## config.mk

```make
export PLATFORM = asap7
export DESIGN_NAME = fiapp_pipe
export DESIGN_NICKNAME = d
export VERILOG_FILES = /design/src/rtl/fiapp_pipe.sv
export SDC_FILE = /design/constraint.sdc
export NUM_CORES = 1
export LEC_CHECK = 0
export ABC_AREA = 1
export BUFFER_PORTS_ARGS = -buffer_cell BUFx2_ASAP7_75t_R
export CORE_AREA = 1 1 10.9 11.1
export CORNER = WC
export DETAILED_ROUTE_END_ITERATION = 8
export DIE_AREA = 0 0 11.9 12.1
export PLACE_DENSITY_LB_ADDON = 0.25
export SLEW_MARGIN = 20
export SYNTH_ARGS = -nofsm -noshare
export SYNTH_HDL_FRONTEND = slang
export SYNTH_SLANG_ARGS = --single-unit
```

## constraint.sdc

```tcl
# times in ps, capacitances in fF
create_clock -name clk -period 1045 [get_ports clk]
set_clock_uncertainty 5 [all_clocks]
set_input_delay 104.5 -clock clk [delete_from_list [all_inputs] [get_ports clk]]
set_output_delay 104.5 -clock clk [all_outputs]
set_load 1 [all_outputs]
```

## src/rtl/fiapp_pipe.sv

```systemverilog
// fiapp_pipe: WIDTH-bit, DEPTH-stage register pipeline with a registered
// inverted tap of stage 0 and a handshake-driven fault-injection engine that
// corrupts one stage (flip / stuck-0 / stuck-1 under a mask) for a programmed
// window after a programmed delay.
module fiapp_pipe #(
    parameter int unsigned WIDTH = 8,
    parameter int unsigned DEPTH = 3,
    parameter int unsigned CNT_W = 8
) (
    input  logic                     clk,
    input  logic                     reset,
    input  logic [WIDTH-1:0]         a,
    input  logic                     enable,
    output logic [WIDTH-1:0]         o_first,
    output logic [WIDTH-1:0]         o_last,
    output logic [WIDTH-1:0]         o_inv,
    input  logic                     inj_valid,
    output logic                     inj_ready,
    input  logic [$clog2(DEPTH)-1:0] inj_stage,
    input  logic [1:0]               inj_mode,
    input  logic [WIDTH-1:0]         inj_mask,
    input  logic [CNT_W-1:0]         inj_delay,
    input  logic [CNT_W-1:0]         inj_len,
    output logic                     inj_active,
    output logic                     inj_done,
    output logic                     inj_err,
    output logic [CNT_W-1:0]         inj_count
);

    localparam int unsigned SW = $clog2(DEPTH);

    typedef enum logic [1:0] {
        IDLE,
        ARMED,
        ACTIVE,
        DONE
    } state_t;

    state_t           r_state;
    state_t           w_next;

    logic [WIDTH-1:0] r_s [DEPTH];
    logic [WIDTH-1:0] w_d [DEPTH];
    logic [WIDTH-1:0] r_inv;

    logic [SW-1:0]    r_tgt;
    logic [1:0]       r_mode;
    logic [WIDTH-1:0] r_mask;
    logic [CNT_W-1:0] r_len;
    logic [CNT_W-1:0] r_cnt;
    logic [CNT_W-1:0] r_count;
    logic             r_err;

    logic             w_accept;
    logic             w_illegal;
    logic [CNT_W-1:0] w_req_len;

    function automatic logic [WIDTH-1:0] f_fault(
        input logic [WIDTH-1:0] d,
        input logic [1:0]       mode,
        input logic [WIDTH-1:0] mask
    );
        case (mode)
            2'b00:   return d ^ mask;
            2'b01:   return d & ~mask;
            2'b10:   return d | mask;
            default: return d;
        endcase
    endfunction

    assign w_accept  = inj_valid && (r_state == IDLE);
    assign w_illegal = (inj_mode == 2'b11) || (32'(inj_stage) >= DEPTH);
    assign w_req_len = (inj_len == '0) ? CNT_W'(1) : inj_len;

    // Per-stage next-state; the latched target stage is corrupted while ACTIVE.
    for (genvar k = 0; k < DEPTH; k++) begin : g_stage
        logic [WIDTH-1:0] w_pre;
        if (k == 0) begin : g_head
            assign w_pre = enable ? a : r_s[0];
        end else begin : g_body
            assign w_pre = r_s[k-1];
        end
        assign w_d[k] = ((r_state == ACTIVE) && (r_tgt == SW'(k)))
                        ? f_fault(w_pre, r_mode, r_mask) : w_pre;
    end

    // Pipeline stages and the inverted tap of stage 0.
    always_ff @(posedge clk or negedge reset) begin
        if (!reset) begin
            for (int unsigned k = 0; k < DEPTH; k++) r_s[k] <= '0;
            r_inv <= '0;
        end else begin
            for (int unsigned k = 0; k < DEPTH; k++) r_s[k] <= w_d[k];
            r_inv <= ~r_s[0];
        end
    end

    // Injection FSM state register.
    always_ff @(posedge clk or negedge reset) begin
        if (!reset) r_state <= IDLE;
        else        r_state <= w_next;
    end

    // Injection FSM next-state and handshake/status outputs.
    always_comb begin
        w_next     = r_state;
        inj_ready  = 1'b0;
        inj_active = 1'b0;
        inj_done   = 1'b0;
        inj_err    = 1'b0;
        case (r_state)
            IDLE: begin
                inj_ready = 1'b1;
                if (w_accept) begin
                    if (w_illegal)              w_next = DONE;
                    else if (inj_delay == '0)   w_next = ACTIVE;
                    else                        w_next = ARMED;
                end
            end
            ARMED: begin
                if (r_cnt == CNT_W'(1)) w_next = ACTIVE;
            end
            ACTIVE: begin
                inj_active = 1'b1;
                if (r_cnt == CNT_W'(1)) w_next = DONE;
            end
            DONE: begin
                inj_done = 1'b1;
                inj_err  = r_err;
                w_next   = IDLE;
            end
            default: w_next = IDLE;
        endcase
    end

    // Request latch, shared delay/length counter and completed-injection count.
    // One counter serves both ARMED (delay) and ACTIVE (length); it is reloaded
    // with the window length on the ARMED->ACTIVE edge.
    always_ff @(posedge clk or negedge reset) begin
        if (!reset) begin
            r_tgt   <= '0;
            r_mode  <= '0;
            r_mask  <= '0;
            r_len   <= '0;
            r_cnt   <= '0;
            r_err   <= 1'b0;
            r_count <= '0;
        end else begin
            case (r_state)
                IDLE: begin
                    if (w_accept) begin
                        r_tgt  <= inj_stage;
                        r_mode <= inj_mode;
                        r_mask <= inj_mask;
                        r_len  <= w_req_len;
                        r_err  <= w_illegal;
                        r_cnt  <= (inj_delay != '0) ? inj_delay : w_req_len;
                    end
                end
                ARMED:  r_cnt <= (r_cnt == CNT_W'(1)) ? r_len : r_cnt - 1'b1;
                ACTIVE: r_cnt <= r_cnt - 1'b1;
                DONE: begin
                    if (!r_err && (r_count != '1)) r_count <= r_count + 1'b1;
                end
                default: ;
            endcase
        end
    end

    assign o_first   = r_s[0];
    assign o_last    = r_s[DEPTH-1];
    assign o_inv     = r_inv;
    assign inj_count = r_count;

endmodule
```

## asap7_excerpts/config.mk

```make
# From asap7/config.mk (excerpt)
# A value set with ?= is a default, which the design's own settings replace.
export DONT_USE_CELLS          = *x1p*_ASAP7* *xp*_ASAP7*
export DONT_USE_CELLS          += SDF* ICG*
export MIN_ROUTING_LAYER       ?= M2
export MIN_CLK_ROUTING_LAYER   ?= M4
export MAX_ROUTING_LAYER       ?= M7
```

## asap7_excerpts/tech.lef

```lef
# From asap7/lef/asap7_tech_1x_201209.lef (excerpt)
LAYER M1
  TYPE ROUTING ;
  DIRECTION VERTICAL ;
  PITCH 0.036 ;
  WIDTH 0.018 ;
END M1
LAYER M2
  TYPE ROUTING ;
  DIRECTION HORIZONTAL ;
  WIDTH 0.018 ;
  PITCH 0.045 0.036 ;
END M2
LAYER M3
  TYPE ROUTING ;
  DIRECTION VERTICAL ;
  PITCH 0.036 ;
  WIDTH 0.018 ;
END M3
LAYER M4
  TYPE ROUTING ;
  DIRECTION HORIZONTAL ;
  PITCH 0.048 ;
  WIDTH 0.024 ;
END M4
LAYER M5
  TYPE ROUTING ;
  DIRECTION VERTICAL ;
  PITCH 0.048 ;
  WIDTH 0.024 ;
END M5
LAYER M6
  TYPE ROUTING ;
  DIRECTION HORIZONTAL ;
  PITCH 0.064 ;
  WIDTH 0.032 ;
END M6
LAYER M7
  TYPE ROUTING ;
  DIRECTION VERTICAL ;
  PITCH 0.064 ;
  WIDTH 0.032 ;
  TYPE ROUTING ;
  DIRECTION VERTICAL ;
END M7
# From asap7/lef/asap7sc7p5t_28_R_1x_220121a.lef (excerpt)
SITE asap7sc7p5t
  CLASS CORE ;
  SIZE 0.054 BY 0.270 ;
END asap7sc7p5t
```

## asap7_excerpts/setRC.tcl

```tcl
# From asap7/setRC.tcl (excerpt)
# kohm/um and fF/um, for estimates until the routed wires are extracted.
set_layer_rc -layer M2 -resistance 4.62311E-02 -capacitance 1.84542E-01
set_layer_rc -layer M3 -resistance 3.63251E-02 -capacitance 1.53955E-01
set_layer_rc -layer M4 -resistance 2.03083E-02 -capacitance 1.89434E-01
set_layer_rc -layer M5 -resistance 1.93005E-02 -capacitance 1.71593E-01
set_layer_rc -layer M6 -resistance 1.18619E-02 -capacitance 1.76146E-01
set_layer_rc -layer M7 -resistance 1.25311E-02 -capacitance 1.47030E-01
set_wire_rc -signal -resistance 3.23151E-02 -capacitance 1.73323E-01
set_wire_rc -clock -resistance 5.13971E-02 -capacitance 1.44549E-01
```

## asap7_excerpts/cells.lib

```liberty
/* An excerpt, not the whole library; the values are those that the flow read. It holds, for a
   selection of cell families, the type with the most total area after synthesis (run 1). Some cells
   of the worst setup path after synthesis (run 1) are included. Delay tables are given for some
   arcs of that path. The other tables are samples, cut to their first index points. Units and
   nominal conditions, the same in each file, are given once. Other cells, attributes and tables are
   omitted. */
/* asap7/lib/NLDM/asap7sc7p5t_AO_RVT_SS_nldm_211120.lib.gz */
library (asap7sc7p5t_AO_RVT_SS_nldm_211120) {
  delay_model : table_lookup;
  capacitive_load_unit (1,ff);
  leakage_power_unit : "1pW";
  time_unit : "1ps";
  voltage_unit : "1V";
  nom_temperature : 100;
  nom_voltage : 0.63;
  operating_conditions (PVT_0P63V_100C) {
    process : 1;
    temperature : 100;
    voltage : 0.63;
  }
  power_lut_template (power_template_7x7_x1) {
    variable_1 : input_transition_time;
    variable_2 : total_output_net_capacitance;
  }
  cell (AO21x1_ASAP7_75t_R) {
    area : 0.08748;
    leakage_power () {
      value : 1595.57;
    }
    pin (Y) {
      direction : output;
      function : "(A1 * A2) + (B)";
      internal_power () {
        related_pin : "B";
        when : "(!A1 * !A2)";
        rise_power (power_template_7x7_x1) {
          index_1 ("5, 10");
          index_2 ("0.72, 1.44, 2.88");
          values ( \
            "0.0825674, 0.085276, 0.087346", \
            "0.0801757, 0.0829891, 0.0852547" \
          );
        }
      }
    }
    pin (A1) {
      direction : input;
      capacitance : 0.514506;
      rise_capacitance : 0.514506;
      fall_capacitance : 0.50706;
    }
    pin (A2) {
      direction : input;
      capacitance : 0.528252;
      rise_capacitance : 0.528014;
      fall_capacitance : 0.528252;
    }
    pin (B) {
      direction : input;
      capacitance : 0.529141;
      rise_capacitance : 0.525341;
      fall_capacitance : 0.529141;
    }
  }
}
/* asap7/lib/NLDM/asap7sc7p5t_INVBUF_RVT_SS_nldm_220122.lib.gz */
library (asap7sc7p5t_INVBUF_RVT_SS_nldm_211120) {
  lu_table_template (delay_template_7x7_x1) {
    variable_1 : input_net_transition;
    variable_2 : total_output_net_capacitance;
  }
  cell (BUFx4f_ASAP7_75t_R) {
    area : 0.11664;
    pin (Y) {
      direction : output;
      function : "A";
      timing () {
        related_pin : "A";
        timing_sense : positive_unate;
        timing_type : combinational;
        cell_fall (delay_template_7x7_x1) {
          index_1 ("5, 10, 20, 40, 80, 160, 320");
          index_2 ("2.88, 5.76, 11.52, 23.04, 46.08, 92.16, 184.32");
          values ( \
            "26.1504, 30.6915, 38.5073, 52.9436, 81.122, 137.164, 249.021", \
            "27.8293, 32.3854, 40.1994, 54.6388, 82.803, 138.869, 250.723", \
            "31.4615, 36.0107, 43.8242, 58.2815, 86.4843, 142.525, 254.375", \
            "38.3985, 42.9951, 50.8029, 65.0973, 93.2747, 149.293, 261.172", \
            "48.8847, 53.7715, 61.8424, 76.4233, 104.356, 160.37, 272.261", \
            "62.7543, 67.9813, 76.5821, 91.3971, 119.476, 175.221, 286.27", \
            "80.4485, 86.4202, 95.6443, 110.902, 139.19, 195.069, 306.917" \
          );
        }
      }
    }
    pin (A) {
      direction : input;
      capacitance : 0.948612;
      rise_capacitance : 0.948612;
      fall_capacitance : 0.947817;
    }
  }
}
/* asap7/lib/NLDM/asap7sc7p5t_SEQ_RVT_SS_nldm_220123.lib */
library (asap7sc7p5t_SEQ_RVT_SS_nldm_220123) {
  power_lut_template (passive_power_template_7x1) {
    variable_1 : input_transition_time;
  }
  cell (DFFASRHQNx1_ASAP7_75t_R) {
    area : 0.37908;
    leakage_power () {
      value : 4004.39;
    }
    pin (QN) {
      direction : output;
      function : "IQN";
    }
    pin (CLK) {
      direction : input;
      capacitance : 0.433982;
      rise_capacitance : 0.433982;
      fall_capacitance : 0.433396;
      internal_power () {
        when : "(!D * !RESETN * !SETN * !QN)";
        rise_power (passive_power_template_7x1) {
          index_1 ("5, 10, 20");
          values ( \
            "0.212268, 0.210696, 0.208206" \
          );
        }
      }
    }
    pin (D) {
      direction : input;
      capacitance : 0.527811;
      rise_capacitance : 0.527811;
      fall_capacitance : 0.521693;
    }
    pin (RESETN) {
      direction : input;
      capacitance : 0.704025;
      rise_capacitance : 0.704025;
      fall_capacitance : 0.701066;
    }
    pin (SETN) {
      direction : input;
      capacitance : 1.02641;
      rise_capacitance : 1.02641;
      fall_capacitance : 1.0259;
    }
    ff (IQN,IQNN) {
      clear : "!SETN";
      clocked_on : "CLK";
      next_state : "!D";
      preset : "!RESETN";
    }
  }
}
/* asap7/lib/NLDM/asap7sc7p5t_SIMPLE_RVT_SS_nldm_211120.lib.gz */
library (asap7sc7p5t_SIMPLE_RVT_SS_nldm_211120) {
  lu_table_template (delay_template_7x7_x1) {
    variable_1 : input_net_transition;
    variable_2 : total_output_net_capacitance;
  }
  cell (NAND2x1_ASAP7_75t_R) {
    area : 0.08748;
    pin (Y) {
      direction : output;
      function : "(!A) + (!B)";
      timing () {
        related_pin : "B";
        timing_sense : negative_unate;
        timing_type : combinational;
        cell_fall (delay_template_7x7_x1) {
          index_1 ("5, 10, 20, 40, 80, 160, 320");
          index_2 ("0.72, 1.44, 2.88, 5.76, 11.52, 23.04, 46.08");
          values ( \
            "9.04854, 12.295, 18.7377, 31.3295, 56.5121, 106.926, 207.685", \
            "10.6959, 13.9157, 20.2713, 32.9274, 58.1465, 108.504, 209.284", \
            "13.6523, 17.3212, 23.6727, 36.3268, 61.5266, 111.892, 212.49", \
            "17.6222, 22.6604, 30.5918, 43.5317, 68.4885, 118.522, 219.377", \
            "22.5577, 29.4689, 40.4363, 56.6554, 82.4762, 132.469, 232.882", \
            "28.3729, 38.0318, 53.0942, 75.6394, 108.877, 159.779, 261.03", \
            "34.65, 47.8183, 68.7592, 99.8869, 144.873, 213.552, 318.866" \
          );
        }
      }
    }
    pin (A) {
      direction : input;
      capacitance : 0.924899;
      rise_capacitance : 0.924899;
      fall_capacitance : 0.89242;
    }
    pin (B) {
      direction : input;
      capacitance : 0.924444;
      rise_capacitance : 0.924352;
      fall_capacitance : 0.924444;
    }
  }
  cell (NOR2x1_ASAP7_75t_R) {
    area : 0.08748;
    leakage_power () {
      value : 1352.53;
    }
    pin (Y) {
      direction : output;
      function : "(!A * !B)";
      timing () {
        related_pin : "B";
        timing_sense : negative_unate;
        timing_type : combinational;
        cell_rise (delay_template_7x7_x1) {
          index_1 ("5, 10, 20, 40, 80, 160, 320");
          index_2 ("0.72, 1.44, 2.88, 5.76, 11.52, 23.04, 46.08");
          values ( \
            "12.1889, 16.9342, 26.1668, 44.5129, 81.1016, 154.208, 300.317", \
            "13.4956, 18.2622, 27.5688, 45.9378, 82.7083, 155.675, 301.895", \
            "16.5138, 21.2471, 30.6211, 48.9933, 85.4895, 158.619, 304.702", \
            "20.4932, 26.8619, 36.9603, 55.316, 91.9271, 164.929, 310.919", \
            "25.4163, 33.7926, 47.462, 68.3238, 104.858, 177.894, 323.032", \
            "30.898, 42.3245, 60.5409, 88.2329, 130.883, 203.894, 349.498", \
            "36.5327, 51.5052, 75.9461, 112.316, 169.817, 256.109, 400.973" \
          );
        }
      }
    }
    pin (A) {
      direction : input;
      capacitance : 0.940205;
      rise_capacitance : 0.913092;
      fall_capacitance : 0.940205;
    }
    pin (B) {
      direction : input;
      capacitance : 0.955654;
      rise_capacitance : 0.955654;
      fall_capacitance : 0.953931;
    }
  }
}
```

==> The excerpt's cells in the synthesized netlist (run 1) <==
{ "synth_cell_usage": {"columns": ["cell", "n", "area_um2"], "rows": [
  ["DFFASRHQNx1", 71, 26.915],
  ["AO21x1", 57, 4.986],
  ["NOR2x1", 51, 4.461],
  ["NAND2x1", 39, 3.412],
  ["BUFx4f", 3, 0.350],
  ["other types (22)", 211, 18.706],
  ["all cells", 432, 58.830]
]} }

==> Cell delays on the worst setup path before layout (run 1) <==
OpenSTA, ideal clock, no wires.
{ "synth_launch": {"path_kind": "register to register", "launch_clock_arrival_ps": 0.0} }
{ "synth_path_arcs": {"columns": ["cell", "pins", "edge_in_out", "in_slew_ps", "output_load_fF", "cell_delay_ps"], "rows": [
  ["DFFASRHQNx1", "CLK -> QN", "rise -> fall", 0.0, 4.25, 111.8],
  ["INVx1", "A -> Y", "fall -> rise", 72.9, 1.45, 34.5],
  ["NAND2x1", "B -> Y", "rise -> fall", 41.2, 4.43, 37.9],
  ["NAND2x2", "B -> Y", "fall -> rise", 49.5, 8.35, 51.2],
  ["AOI21x1", "B -> Y", "rise -> fall", 75.8, 2.58, 38.4],
  ["BUFx4f", "A -> Y", "fall -> fall", 40.8, 7.15, 45.1],
  ["NOR2x1", "B -> Y", "fall -> rise", 25.4, 0.90, 18.9],
  ["AOI22x1", "B1 -> Y", "rise -> fall", 26.0, 1.17, 20.1],
  ["OAI21x1", "B -> Y", "fall -> rise", 28.3, 0.53, 13.9]
]} }
{ "synth_path_end": {"t_arrival_ps": 371.8, "required_ps": 1002.7, "setup_slack_ps": 630.8} }

==> key figures, run 1 <==
Pwr
  – Peak VDD IR: 1.51 mV
  – Leakage power: 605 nW
  – Pwr Density: 4080 nW/um^2

Hold path
  – HP Start: inj_mask[6]
  – Hold Path Cell Cnt: 2
  – Worst hold path class: in -> reg
  – Hold Path Sink: r_mask[6]$_DFFE_PN0P_

Placed design
  – Dpl cells: 637
  – Port buffer count: 75
  – Pre-CTS setup slack: 524 ps
  – GPL Wtd Cong: 0.568
  – Post-DP HPWL: 827 microns

Detailed routing
  – Vias per cell: 6.26
  – Via count: 4085
  – Violation count after the first detailed-routing iteration: 84
  – Wire length per cell: 1.66 microns
  – Routed Antenna Nets: 0
  – Wirelength, routed: 1080 microns
  – 1st-pass router iterations: 4
  – Drc violations: 0

Floorplanning
  – I/O pin total: 76
  – Die Height: 12.1 microns
  – Initial Utilization: 0.599
  – Die W: 11.9 microns
  – Die area: 144 sq um
  – Core footprint: 98.2 sq um
  – Row Count: 37

Timing
  – Final hold violations: 0
  – RSZ-0062 raised after global routing: false
  – Setup TNS: 0 ps
  – FMAX: 1.88 GHz
  – Final setup margin: 514 ps
  – Max Slew Vio Count: 0
  – Worst slew pin tran: 219 ps
  – Fin crit share: 0.508
  – Min cycle time layout: 531 ps
  – Max_slew headroom: 0.314
  – Final setup viols: 0

Clocking
  – Clk root buf: BUFx2
  – Maximum root-to-sink buffer count: 2
  – Clk slew on worst S/H paths: 64 ps
  – # H-tree levels: 3
  – Post-CTS Setup Inserts: 0
  – Cts hold-fix bufs: 0
  – CTS Sinks: 71
  – CTS tree: built
  – Number of buffers created by CTS: 9
  – Post-CTS sizing: 0
  – Clock latency on the worst-skew pair: 101 ps

Run
  – Max Cap Viol: 0

Global route
  – GR Util All Layers: 0.0968
  – First-pass GRT wire length: 1790 microns
  – Largest net degree at the start of global routing: 44
  – Total gr overflow: 0
  – Vias in the first global route: 3895

Finish
  – Final Instance Count excl. Fillers: 653
  – Filler instances: 524
  – Area of the multi-input gates: 27.4 sq um
  – Layout cell share with drive strength beyond 1: 0.226
  – Nets: 614
  – Sequential cell area: 26.9 sq um
  – Area growth syn-to-layout: 18.7%
  – Commonest non-fill, non-tap cells in the layout: BUFx2, DFFASRHQNx1, TIEHIx1, INVx1, AO21x1
  – Most common cell after layout, fill and taps aside: BUFx2
  – Ant diodes: 0
  – Util after Layout: 0.711

Setup path
  – Critical Path AT: 597 ps
  – Crit path launch type: flop
  – Reg-to-reg startpoint: r_state[1]$_DFFE_PN0P_
  – Worst path max stage delay: 139 ps
  – CP max FO: 12
  – Sum of buffers and inverters on the critical path: 2
  – CP cell instances: INVx3, NAND2x2, NAND2x2, AOI21x1, INVx2, AO21x1, NAND2x1
  – Crit-path slowest cell: DFFASRHQNx1
  – Crit Path Class: reg -> reg
  – Crit-path leading delay family: compound AO/OA/AOI/OAI gates
  – Most frequent CP cell: NAND2x2
  – R2R Path End: r_cnt[6]$_DFFE_PN0P_
  – R2R Setup Slk: 514 ps
  – WP data required: 1111 ps
  – Setup crit end kind: flop
  – R2R cell count: 7

Synthesis
  – Netlist cell types: 27
  – Yosys reg bits: 71
  – Synth Cell Area: 58.8 sq um
  – YS warnings: 1
  – Average size of a mapped cell: 0.136 sq um
  – Gate count of the mapped netlist: 432
  – Seq/Total Area, Yosys: 0.457

Outcome
  – Status: finished clean
-- cell families after synthesis --
family,count (synthesis),share of synthesized area
other cells,1,0.000743
flops,71,0.457
xor+xnor,10,0.0273
simple gates,136,0.210
buf+inv,83,0.0753
compound gates,131,0.229
-- synthesized netlist by cell type --
library cell / n / share of area
NAND2x1: 39 / 0.058
BUFx2: 12 / 0.015
INVx3: 1 / 0.0012
OR3x1: 13 / 0.019
INVx1: 61 / 0.045
DFFASRHQNx1: 71 / 0.46
NAND3x1: 2 / 0.0055
BUFx4f: 3 / 0.0059
AOI21x1: 35 / 0.069
OR4x1: 1 / 0.0017
XNOR2x2: 1 / 0.0027
XOR2x2: 9 / 0.025
INVx4: 1 / 0.0015
TIEHIx1: 1 / 0.00074
AO22x1: 1 / 0.0022
AO21x1: 57 / 0.085
AOI22x1: 1 / 0.0025
NAND2x2: 2 / 0.0050
INVx2: 2 / 0.0020
NOR3x1: 2 / 0.0055
BUFx3: 3 / 0.0045
AND2x2: 8 / 0.012
OAI21x1: 26 / 0.052
AND3x2: 1 / 0.0017
NOR2x1: 51 / 0.076
OA21x2: 11 / 0.019
AND3x1: 17 / 0.025
-- worst max-delay path by stage --
stage	start	end	slack, ps	cells after the start
after floorplan	r_state[0]$_DFFE_PN0P_	r_cnt[0]$_DFFE_PN0P_	631	8
after global placement	r_state[1]$_DFFE_PN0P_	r_mode[0]$_DFFE_PN0P_	531	4
after detailed placement	r_state[1]$_DFFE_PN0P_	r_cnt[6]$_DFFE_PN0P_	524	7
after CTS	r_state[1]$_DFFE_PN0P_	r_cnt[6]$_DFFE_PN0P_	515	7
after global routing	r_state[0]$_DFFE_PN0P_	r_cnt[5]$_DFFE_PN0P_	492	8
final	r_state[1]$_DFFE_PN0P_	r_cnt[6]$_DFFE_PN0P_	514	7
-- registers in the layout (all words and copies together) (netlist names) --
signal,count
g_stage.w_pre,8
inj_count,8
o_first,8
o_inv,8
o_last,8
r_cnt,8
r_err,1
r_len,8
r_mask,8
r_mode,2
r_state,2
r_tgt,2
-- per-layer routing --
metal / global-route usage / vias up / wire length (microns)
M1: - / 1598 / -
M2: 0.224 / 2175 / 388
M3: 0.185 / 254 / 519
M4: 0.0259 / 58 / 121
M5: 0.0441 / 0 / 54
M6: 0 / 0 / 0
M7: 0 / - / 0
-- final cells by class --
class | instances | area share
multi-input combinational | 277 | 0.393
sequential | 71 | 0.386
timing repair buffer | 79 | 0.0840
tie | 71 | 0.0445
inverter | 65 | 0.0422
tap | 74 | 0.0309
clock buffer | 10 | 0.0123
clock inverter | 6 | 0.00752
-- where the power goes --
part,internal (mW),switching (mW),leakage [nW]
clock network,0.0125,0.0237,21.2
logic,0.0599,0.0742,416
registers,0.0894,0.0246,167
total,0.162,0.122,605
-- metrics by stage --
stage | cell area (sq um) | total power [mW] | hold slack [ps]
final | 69.8 | 0.285 | 15.9
after global routing | 69.8 | 0.297 | 3.13
after CTS | 69.8 | 0.286 | 13.1
after detailed placement | 68.4 | 0.250 | 77.5
after global placement | 68.2 | 0.246 | 76.4
after floorplan | 61.9 | 0.227 | 71.3
Power figures use the tool's default switching activity.
==> run 2, diff against run 1 <==
--- a/config.mk
+++ b/config.mk
@@ -7,10 +7,10 @@
 export LEC_CHECK = 0
 export ABC_AREA = 1
 export BUFFER_PORTS_ARGS = -buffer_cell BUFx2_ASAP7_75t_R
-export CORE_AREA = 1 1 10.9 11.1
+export CORE_AREA = 1 1 11.3 11.5
 export CORNER = WC
 export DETAILED_ROUTE_END_ITERATION = 8
-export DIE_AREA = 0 0 11.9 12.1
+export DIE_AREA = 0 0 12.3 12.5
 export PLACE_DENSITY_LB_ADDON = 0.25
 export SLEW_MARGIN = 20
 export SYNTH_ARGS = -nofsm -noshare
==> constraint.sdc (replaced) <==
# times in ps, capacitances in fF
create_clock -name clk -period 550 [get_ports clk]
set_clock_uncertainty 5 [all_clocks]
set_input_delay 55 -clock clk [delete_from_list [all_inputs] [get_ports clk]]
set_output_delay 55 -clock clk [all_outputs]
set_load 1 [all_outputs]
==> run 2 against run 1 <==
Against the previous run:
- clock power grew 110%
- die area grew 6.8%
- combinational power rose by 96%
- worst hold slack got worse by 9.9 ps
- global-route usage about the same
- routed wire length grew 9.3%
- power increased by 94%
==> key figures, run 2 (synthesis results as in run 1) <==
Timing
  – Max_slew headroom: 0.302 (-0.0127)
  – Final setup viols: 0 (unchanged)
  – Hold slack: 6.01 ps (-9.88 ps)
  – Fin crit share: 0.871 (+0.363)
  – Worst slew pin tran: 223 ps (+4.05 ps)
  – Final hold violations: 0 (unchanged)
  – FMAX: 2.09 GHz (+11%)
  – Max Slew Vio Count: 0 (unchanged)
  – RSZ-0062 raised after global routing: false
  – Setup TNS: 0 ps (unchanged)
  – Min cycle time layout: 479 ps (-51.8 ps)

Detailed routing
  – M4 wire len: 122 microns (+0.83%)
  – Vias per cell: 6.26 (about the same)
  – Violation count after the first detailed-routing iteration: 97 (+15%)
  – Wire length per cell: 1.67 microns (+0.41%)
  – Routed M2 length: 416 microns (+7.2%)
  – 1st-pass router iterations: 3 (-1)
  – Routed Antenna Nets: 0 (unchanged)
  – Drc violations: 0 (unchanged)
  – Routed wire length on M3: 597 microns (+15%)
  – Wirelength, routed: 1180 microns (+9.3%)
  – Via count: 4448 (+8.9%)

Finish
  – Area of the multi-input gates: 27.4 sq um (unchanged)
  – Ant diodes: 0 (unchanged)
  – Filler instances: 563 (+7.4%)
  – Layout cell share with drive strength beyond 1: 0.294 (+0.0682)
  – Most common cell after layout, fill and taps aside: BUFx2
  – Commonest non-fill, non-tap cells in the layout: BUFx2, DFFASRHQNx1, TIEHIx1, INVx1, AO21x1
  – Util after Layout: 0.704 (-0.00672)
  – Sequential cell area: 26.9 sq um (unchanged)
  – Nets: 670 (+9.1%)
  – Finished Cell Area: 74.1 sq um (+6.2%)
  – Area growth syn-to-layout: 26.0%

Floorplanning
  – I/O pin total: 76 (unchanged)
  – Core footprint: 105 sq um (+7.2%)
  – Initial Utilization: 0.559 (-0.0403)
  – Die Height: 12.5 microns (+3.3%)
  – Row Count: 38 (+2.7%)
  – Die area: 154 sq um (+6.8%)
  – Die W: 12.3 microns (+3.4%)

Run
  – Max Cap Viol: 0 (unchanged)

Global route
  – Largest net degree at the start of global routing: 40 (-9.1%)
  – Vias in the first global route: 4267 (+9.6%)
  – GR Util All Layers: 0.0968 (about the same)
  – Total gr overflow: 0 (unchanged)
  – First-pass GRT wire length: 1920 microns (+7.0%)

Pwr
  – Leakage power: 663 nW (+9.6%)
  – Pwr Density: 7470 nW/um^2 (+83%)
  – Peak VDD IR: 3.19 mV (+110%)

Placed design
  – GPL Wtd Cong: 0.553 (-2.5%)
  – Port buffer count: 75 (unchanged)
  – Placed Area: 68.5 sq um (+0.15%)
  – Post-DP HPWL: 849 microns (+2.6%)

Setup path
  – WP data required: 615 ps (-496 ps)
  – Setup crit end kind: flop
  – R2R Setup Slk: 71 ps (-443 ps)
  – Crit path launch type: flop
  – Critical Path AT: 544 ps (-53 ps)
  – CP max FO: 9 (-3)
  – Crit Path Class: reg -> reg

Clocking
  – CTS Sinks: 71 (unchanged)
  – Maximum root-to-sink buffer count: 2 (unchanged)
  – # H-tree levels: 3 (unchanged)
  – Number of buffers created by CTS: 9 (unchanged)
  – CTS tree: built
  – Clock latency on the worst-skew pair: 101 ps (about the same)
  – Clk slew on worst S/H paths: 63 ps (-2 ps)
  – Clk root buf: BUFx2
  – Cts hold-fix bufs: 44 (+44)
  – Post-CTS Setup Inserts: 0 (unchanged)

Hold path
  – Worst hold path class: in -> reg

Outcome
  – Status: finished clean
-- run 2: cell count changes in the layout (fill, tap and decap cells not counted), moves of 2 or more --
cell | previous run | this run
INVx5 | 0 | 2
INVx3 | 5 | 3
BUFx4f | 2 | 0
BUFx2 | 85 | 140
-- run 2: metrics by stage --
stage | worst slack [ps] | total power [mW] | instances
4_1_cts | 71.3 | 0.552 | 700
3_5_place_dp | 80.1 | 0.475 | 640
6_report | 70.8 | 0.554 | 711
2_1_floorplan | 136 | 0.431 | 502
5_1_grt | 52.6 | 0.575 | 711
3_3_place_gp | 90.0 | 0.471 | 640
-- run 2: worst max-delay path, stage by stage (launching register included) --
cell and delay, ps:
DFFASRHQNx1 143, INVx3 31, NAND2x2 39, NAND2x2 64, AOI21x1 43, BUFx2 62, AND2x2 42, AOI21x1 18
-- run 2: final timing paths --
check,start,to,cells after the start
worst max-delay path,r_state[1]$_DFFE_PN0P_,r_cnt[3]$_DFFE_PN0P_,7
worst min-delay path,inj_delay[4],r_cnt[4]$_DFFE_PN0P_,5
worst max register to register,r_state[1]$_DFFE_PN0P_,r_cnt[3]$_DFFE_PN0P_,7
worst min register to register,inj_count[3]$_DFFE_PN0P_,inj_count[3]$_DFFE_PN0P_,1
max in group asynchronous,reset,inj_count[1]$_DFFE_PN0P_,5
min in group asynchronous,reset,r_len[6]$_DFFE_PN0P_,5
-- run 2: area by class of cell --
| class | count | area share |
|---|---|---|
| Multi-Input combinational cell | 277 | 0.370 |
| Inverter | 65 | 0.0397 |
| Tap cell | 76 | 0.0299 |
| Timing Repair Buffer | 135 | 0.135 |
| Clock inverter | 5 | 0.00629 |
| Tie cell | 71 | 0.0419 |
| Clock buffer | 11 | 0.0144 |
| Sequential cell | 71 | 0.363 |
-- run 2: routing by layer --
layer	part of all wire	track usage	up-vias
M1	-	-	1710
M2	0.35	0.210	2413
M3	0.50	0.202	273
M4	0.10	0.0306	52
M5	0.040	0.0311	0
M6	0	0	0
M7	0	0	-
-- run 2: where the power goes --
group	internal [mW]	switching (mW)	total [mW]
combinational	0.118	0.144	0.262
sequential	0.170	0.0471	0.217
clock	0.0293	0.0459	0.0752
==> run 3, diff against run 2 <==
--- a/config.mk
+++ b/config.mk
@@ -5,12 +5,13 @@
 export SDC_FILE = /design/constraint.sdc
 export NUM_CORES = 1
 export LEC_CHECK = 0
-export ABC_AREA = 1
+export ABC_AREA = 0
 export BUFFER_PORTS_ARGS = -buffer_cell BUFx2_ASAP7_75t_R
-export CORE_AREA = 1 1 11.3 11.5
+export CAP_MARGIN = 20
+export CORE_AREA = 1 1 11.1 11.3
 export CORNER = WC
 export DETAILED_ROUTE_END_ITERATION = 8
-export DIE_AREA = 0 0 12.3 12.5
+export DIE_AREA = 0 0 12.1 12.3
 export PLACE_DENSITY_LB_ADDON = 0.25
 export SLEW_MARGIN = 20
 export SYNTH_ARGS = -nofsm -noshare
==> run 3 against run 2 <==
Against the previous run:
- critical path depth is 2 lower
- clock power decreased by 15%
- global-route usage down 0.57 points
- routed wire length is 8.3% lower
- power is 23% lower
- core utilization decreased by 0.52 points
- via count shrank 7.8%
- sequential power shrank 7%
- critical path type unchanged
==> key figures, run 3 <==
Pwr
  – Power Total: 0.428 mW (-23%)
  – Sw Share: 0.381 (-0.0460)
  – Comb power frac: 0.379 (-0.094)
  – Int Pwr: 0.264 mW (-17%)
  – Leakage power: 666 nW (+0.39%)
  – Flop pwr share: 0.472 (+0.080)
  – Clk pwr share: 0.149 (+0.013)
  – Switch Pwr: 0.163 mW (-31%)
  – Pwr Density: 6100 nW/um^2 (-18%)
  – Peak VDD IR: 2.19 mV (-31%)

Synthesis
  – Synth Cell Area: 55.9 sq um (-4.9%)
  – Top cell type by total area after synthesis: DFFASRHQNx1
  – Ys async rst share: 1.00 (unchanged)
  – Synth Flop Type: DFFASRHQNx1
  – Synth top area cells: DFFASRHQNx1, NOR2x1, OA21x2
  – YS warnings: 1 (unchanged)
  – Synth cell count leaders: DFFASRHQNx1, INVx1, NOR2x1
  – Synth top area share: 0.481 (+0.0237)
  – Most frequent cell after synthesis: DFFASRHQNx1
  – Yosys reg bits: 71 (unchanged)
  – Average size of a mapped cell: 0.144 sq um (+5.6%)
  – Gate count of the mapped netlist: 389 (-10%)
  – Seq/Total Area, Yosys: 0.481 (+0.0237)
  – Netlist cell types: 37 (+37%)

Timing
  – Max Slew Vio Count: 0 (unchanged)
  – Worst slew pin tran: 209 ps (-14.0 ps)
  – RSZ-0062 raised after global routing: false
  – FMAX: 2.18 GHz (+4.6%)
  – Final setup viols: 0 (unchanged)
  – Fin crit share: 0.833 (-0.0382)
  – Setup TNS: 0 ps (unchanged)
  – Final hold violations: 0 (unchanged)
  – Min cycle time layout: 458 ps (-21.0 ps)
  – Max_slew headroom: 0.346 (+0.0439)

Global route
  – M3 Usage GRT: 0.181 (-0.0204)
  – M4 usage: 0.0266 (-0.00404)
  – GR Util All Layers: 0.0911 (-0.00570)
  – Vias in the first global route: 3864 (-9.4%)
  – First-pass GRT wire length: 1770 microns (-7.8%)
  – Total gr overflow: 0 (unchanged)
  – Largest net degree at the start of global routing: 54 (+35%)
  – Global routing's busiest layer: M2
  – M2 Track Usage GR: 0.205 (-0.00499)

Floorplanning
  – Initial Utilization: 0.557 (-0.00146)
  – Row Count: 37 (-2.6%)
  – Die Height: 12.3 microns (-1.6%)
  – Die area: 149 sq um (-3.2%)
  – I/O pin total: 76 (unchanged)
  – Die W: 12.1 microns (-1.6%)
  – Core footprint: 100 sq um (-4.7%)

Detailed routing
  – Routed Antenna Nets: 0 (unchanged)
  – Wirelength, routed: 1090 microns (-8.3%)
  – Via count: 4099 (-7.8%)
  – Violation count after the first detailed-routing iteration: 79 (-19%)
  – 1st-pass router iterations: 4 (+1)
  – Vias per cell: 6.28 (+0.34%)
  – Wire length per cell: 1.66 microns (-0.13%)
  – Routed wire length on M3: 539 microns (-9.7%)
  – Routed M2 length: 387 microns (-7.0%)
  – M4 wire len: 115 microns (-5.7%)
  – Drc violations: 0 (unchanged)

Outcome
  – Status: finished clean

Hold path
  – Hold Path Sink: o_first[1]$_DFF_PN0_
  – HP Start: a[1]
  – Worst hold path class: in -> reg
  – Hold Path Cell Cnt: 4 (-1)

Finish
  – Filler instances: 544 (-3.4%)
  – Layout cell share with drive strength beyond 1: 0.347 (+0.0527)
  – Nets: 615 (-8.2%)
  – Most common cell after layout, fill and taps aside: BUFx2
  – Area growth syn-to-layout: 25.4%
  – Commonest non-fill, non-tap cells in the layout: BUFx2, DFFASRHQNx1, TIEHIx1, INVx1, NOR2x1
  – Ant diodes: 0 (unchanged)

Setup path
  – Setup crit end kind: flop
  – Reg-to-reg startpoint: r_state[1]$_DFFE_PN0P_
  – R2R Path End: r_cnt[4]$_DFFE_PN0P_
  – Crit Path Class: reg -> reg
  – Critical Path AT: 520 ps (-24 ps)
  – R2R cell count: 5 (-2)
  – CP max FO: 14 (+5)
  – R2R Setup Slk: 92 ps (+21 ps)
  – WP data required: 612 ps (-3 ps)
  – Crit path launch type: flop

Run
  – Max Cap Viol: 0 (unchanged)

Placed design
  – Post-DP HPWL: 797 microns (-6.1%)
  – Port buffer count: 75 (unchanged)
  – GPL Wtd Cong: 0.547 (-1.2%)

Clocking
  – Clock latency on the worst-skew pair: 97 ps (-4 ps)
  – # H-tree levels: 3 (unchanged)
  – Clk root buf: BUFx2
  – Maximum root-to-sink buffer count: 2 (unchanged)
  – Number of buffers created by CTS: 9 (unchanged)
  – Post-CTS sizing: 0
  – Post-CTS Setup Inserts: 0 (unchanged)
  – Clk slew on worst S/H paths: 55 ps (-7 ps)
  – CTS tree: built
  – CTS Sinks: 71 (unchanged)
## run 3: per-layer routing
layer / vias to the layer above / share of wire
M1: 1592 / -
M2: 2213 / 0.36
M3: 244 / 0.50
M4: 50 / 0.11
M5: 0 / 0.041
M6: 0 / 0
M7: - / 0
## run 3: logic make-up (layout without fill, tap and decap cells)
logic type,after synthesis,in the layout,synth area share
XOR/XNOR,6,6,0.0180
AO/OA/AOI/OAI,96,96,0.185
flip-flops,71,71,0.481
AND/OR/NAND/NOR,141,141,0.239
other,1,71,0.000782
buffers and inverters,74,194,0.0761
## run 3: through the flow
step | instances | area, sq um | hold WS, ps | utilization | worst slack, ps
2_1_floorplan | 459 | 59.0 | 21.8 | - | 143
3_3_place_gp | 595 | 65.3 | 77.3 | 0.651 | 114
3_5_place_dp | 595 | 65.3 | 77.7 | 0.651 | 102
4_1_cts | 634 | 68.3 | 0.0763 | 0.681 | 92.0
5_1_grt | 653 | 70.1 | 0.325 | 0.699 | 74.2
6_report | 653 | 70.1 | 1.97 | 0.699 | 91.8
## run 3: critical path, stage by stage (launching register included)
cell and delay [ps]:
DFFASRHQNx1 157, OR2x6 69, OA21x2 76, AND3x1 53, OA21x2 33, AO211x2 32
## run 3: worst max path at each step
stage / start / endpoint / slack, ps / depth (start not counted)
after floorplan: r_cnt[4]$_DFFE_PN0P_ / r_cnt[2]$_DFFE_PN0P_ / 143 / 5
after global placement: r_state[1]$_DFFE_PN0P_ / r_cnt[5]$_DFFE_PN0P_ / 114 / 5
after detailed placement: r_state[1]$_DFFE_PN0P_ / r_cnt[5]$_DFFE_PN0P_ / 102 / 5
final: r_state[1]$_DFFE_PN0P_ / r_cnt[4]$_DFFE_PN0P_ / 92 / 5
after CTS: r_state[1]$_DFFE_PN0P_ / inj_active / 92 / 4
after global routing: r_state[1]$_DFFE_PN0P_ / inj_active / 74 / 4
## run 3: final cells by class
class                      count  area [sq um]  share of cell area
clock inverter                 3         0.219             0.00312
inverter                      58          2.67              0.0380
timing repair buffer         121          9.36               0.133
sequential                    71          26.9               0.384
tie                           71          3.11              0.0443
clock buffer                  12          1.01              0.0143
tap                           74          2.16              0.0308
multi-input combinational    243          24.7               0.352
## run 3: repair_timing
item | 4_1_cts | 5_1_grt
hold endpoints to repair | 71 | 37
endpoints found under the setup margin | 0 | 0
hold buffers | 24 | 17
## run 3: power groups by stage
stage,Clock [mW],Combinational (mW),Sequential [mW]
floorplan,0,0.147,0.188
global placement,0,0.154,0.203
detailed placement,0,0.156,0.204
CTS,0.0641,0.159,0.201
global route,0.0676,0.171,0.205
finish,0.0638,0.162,0.202
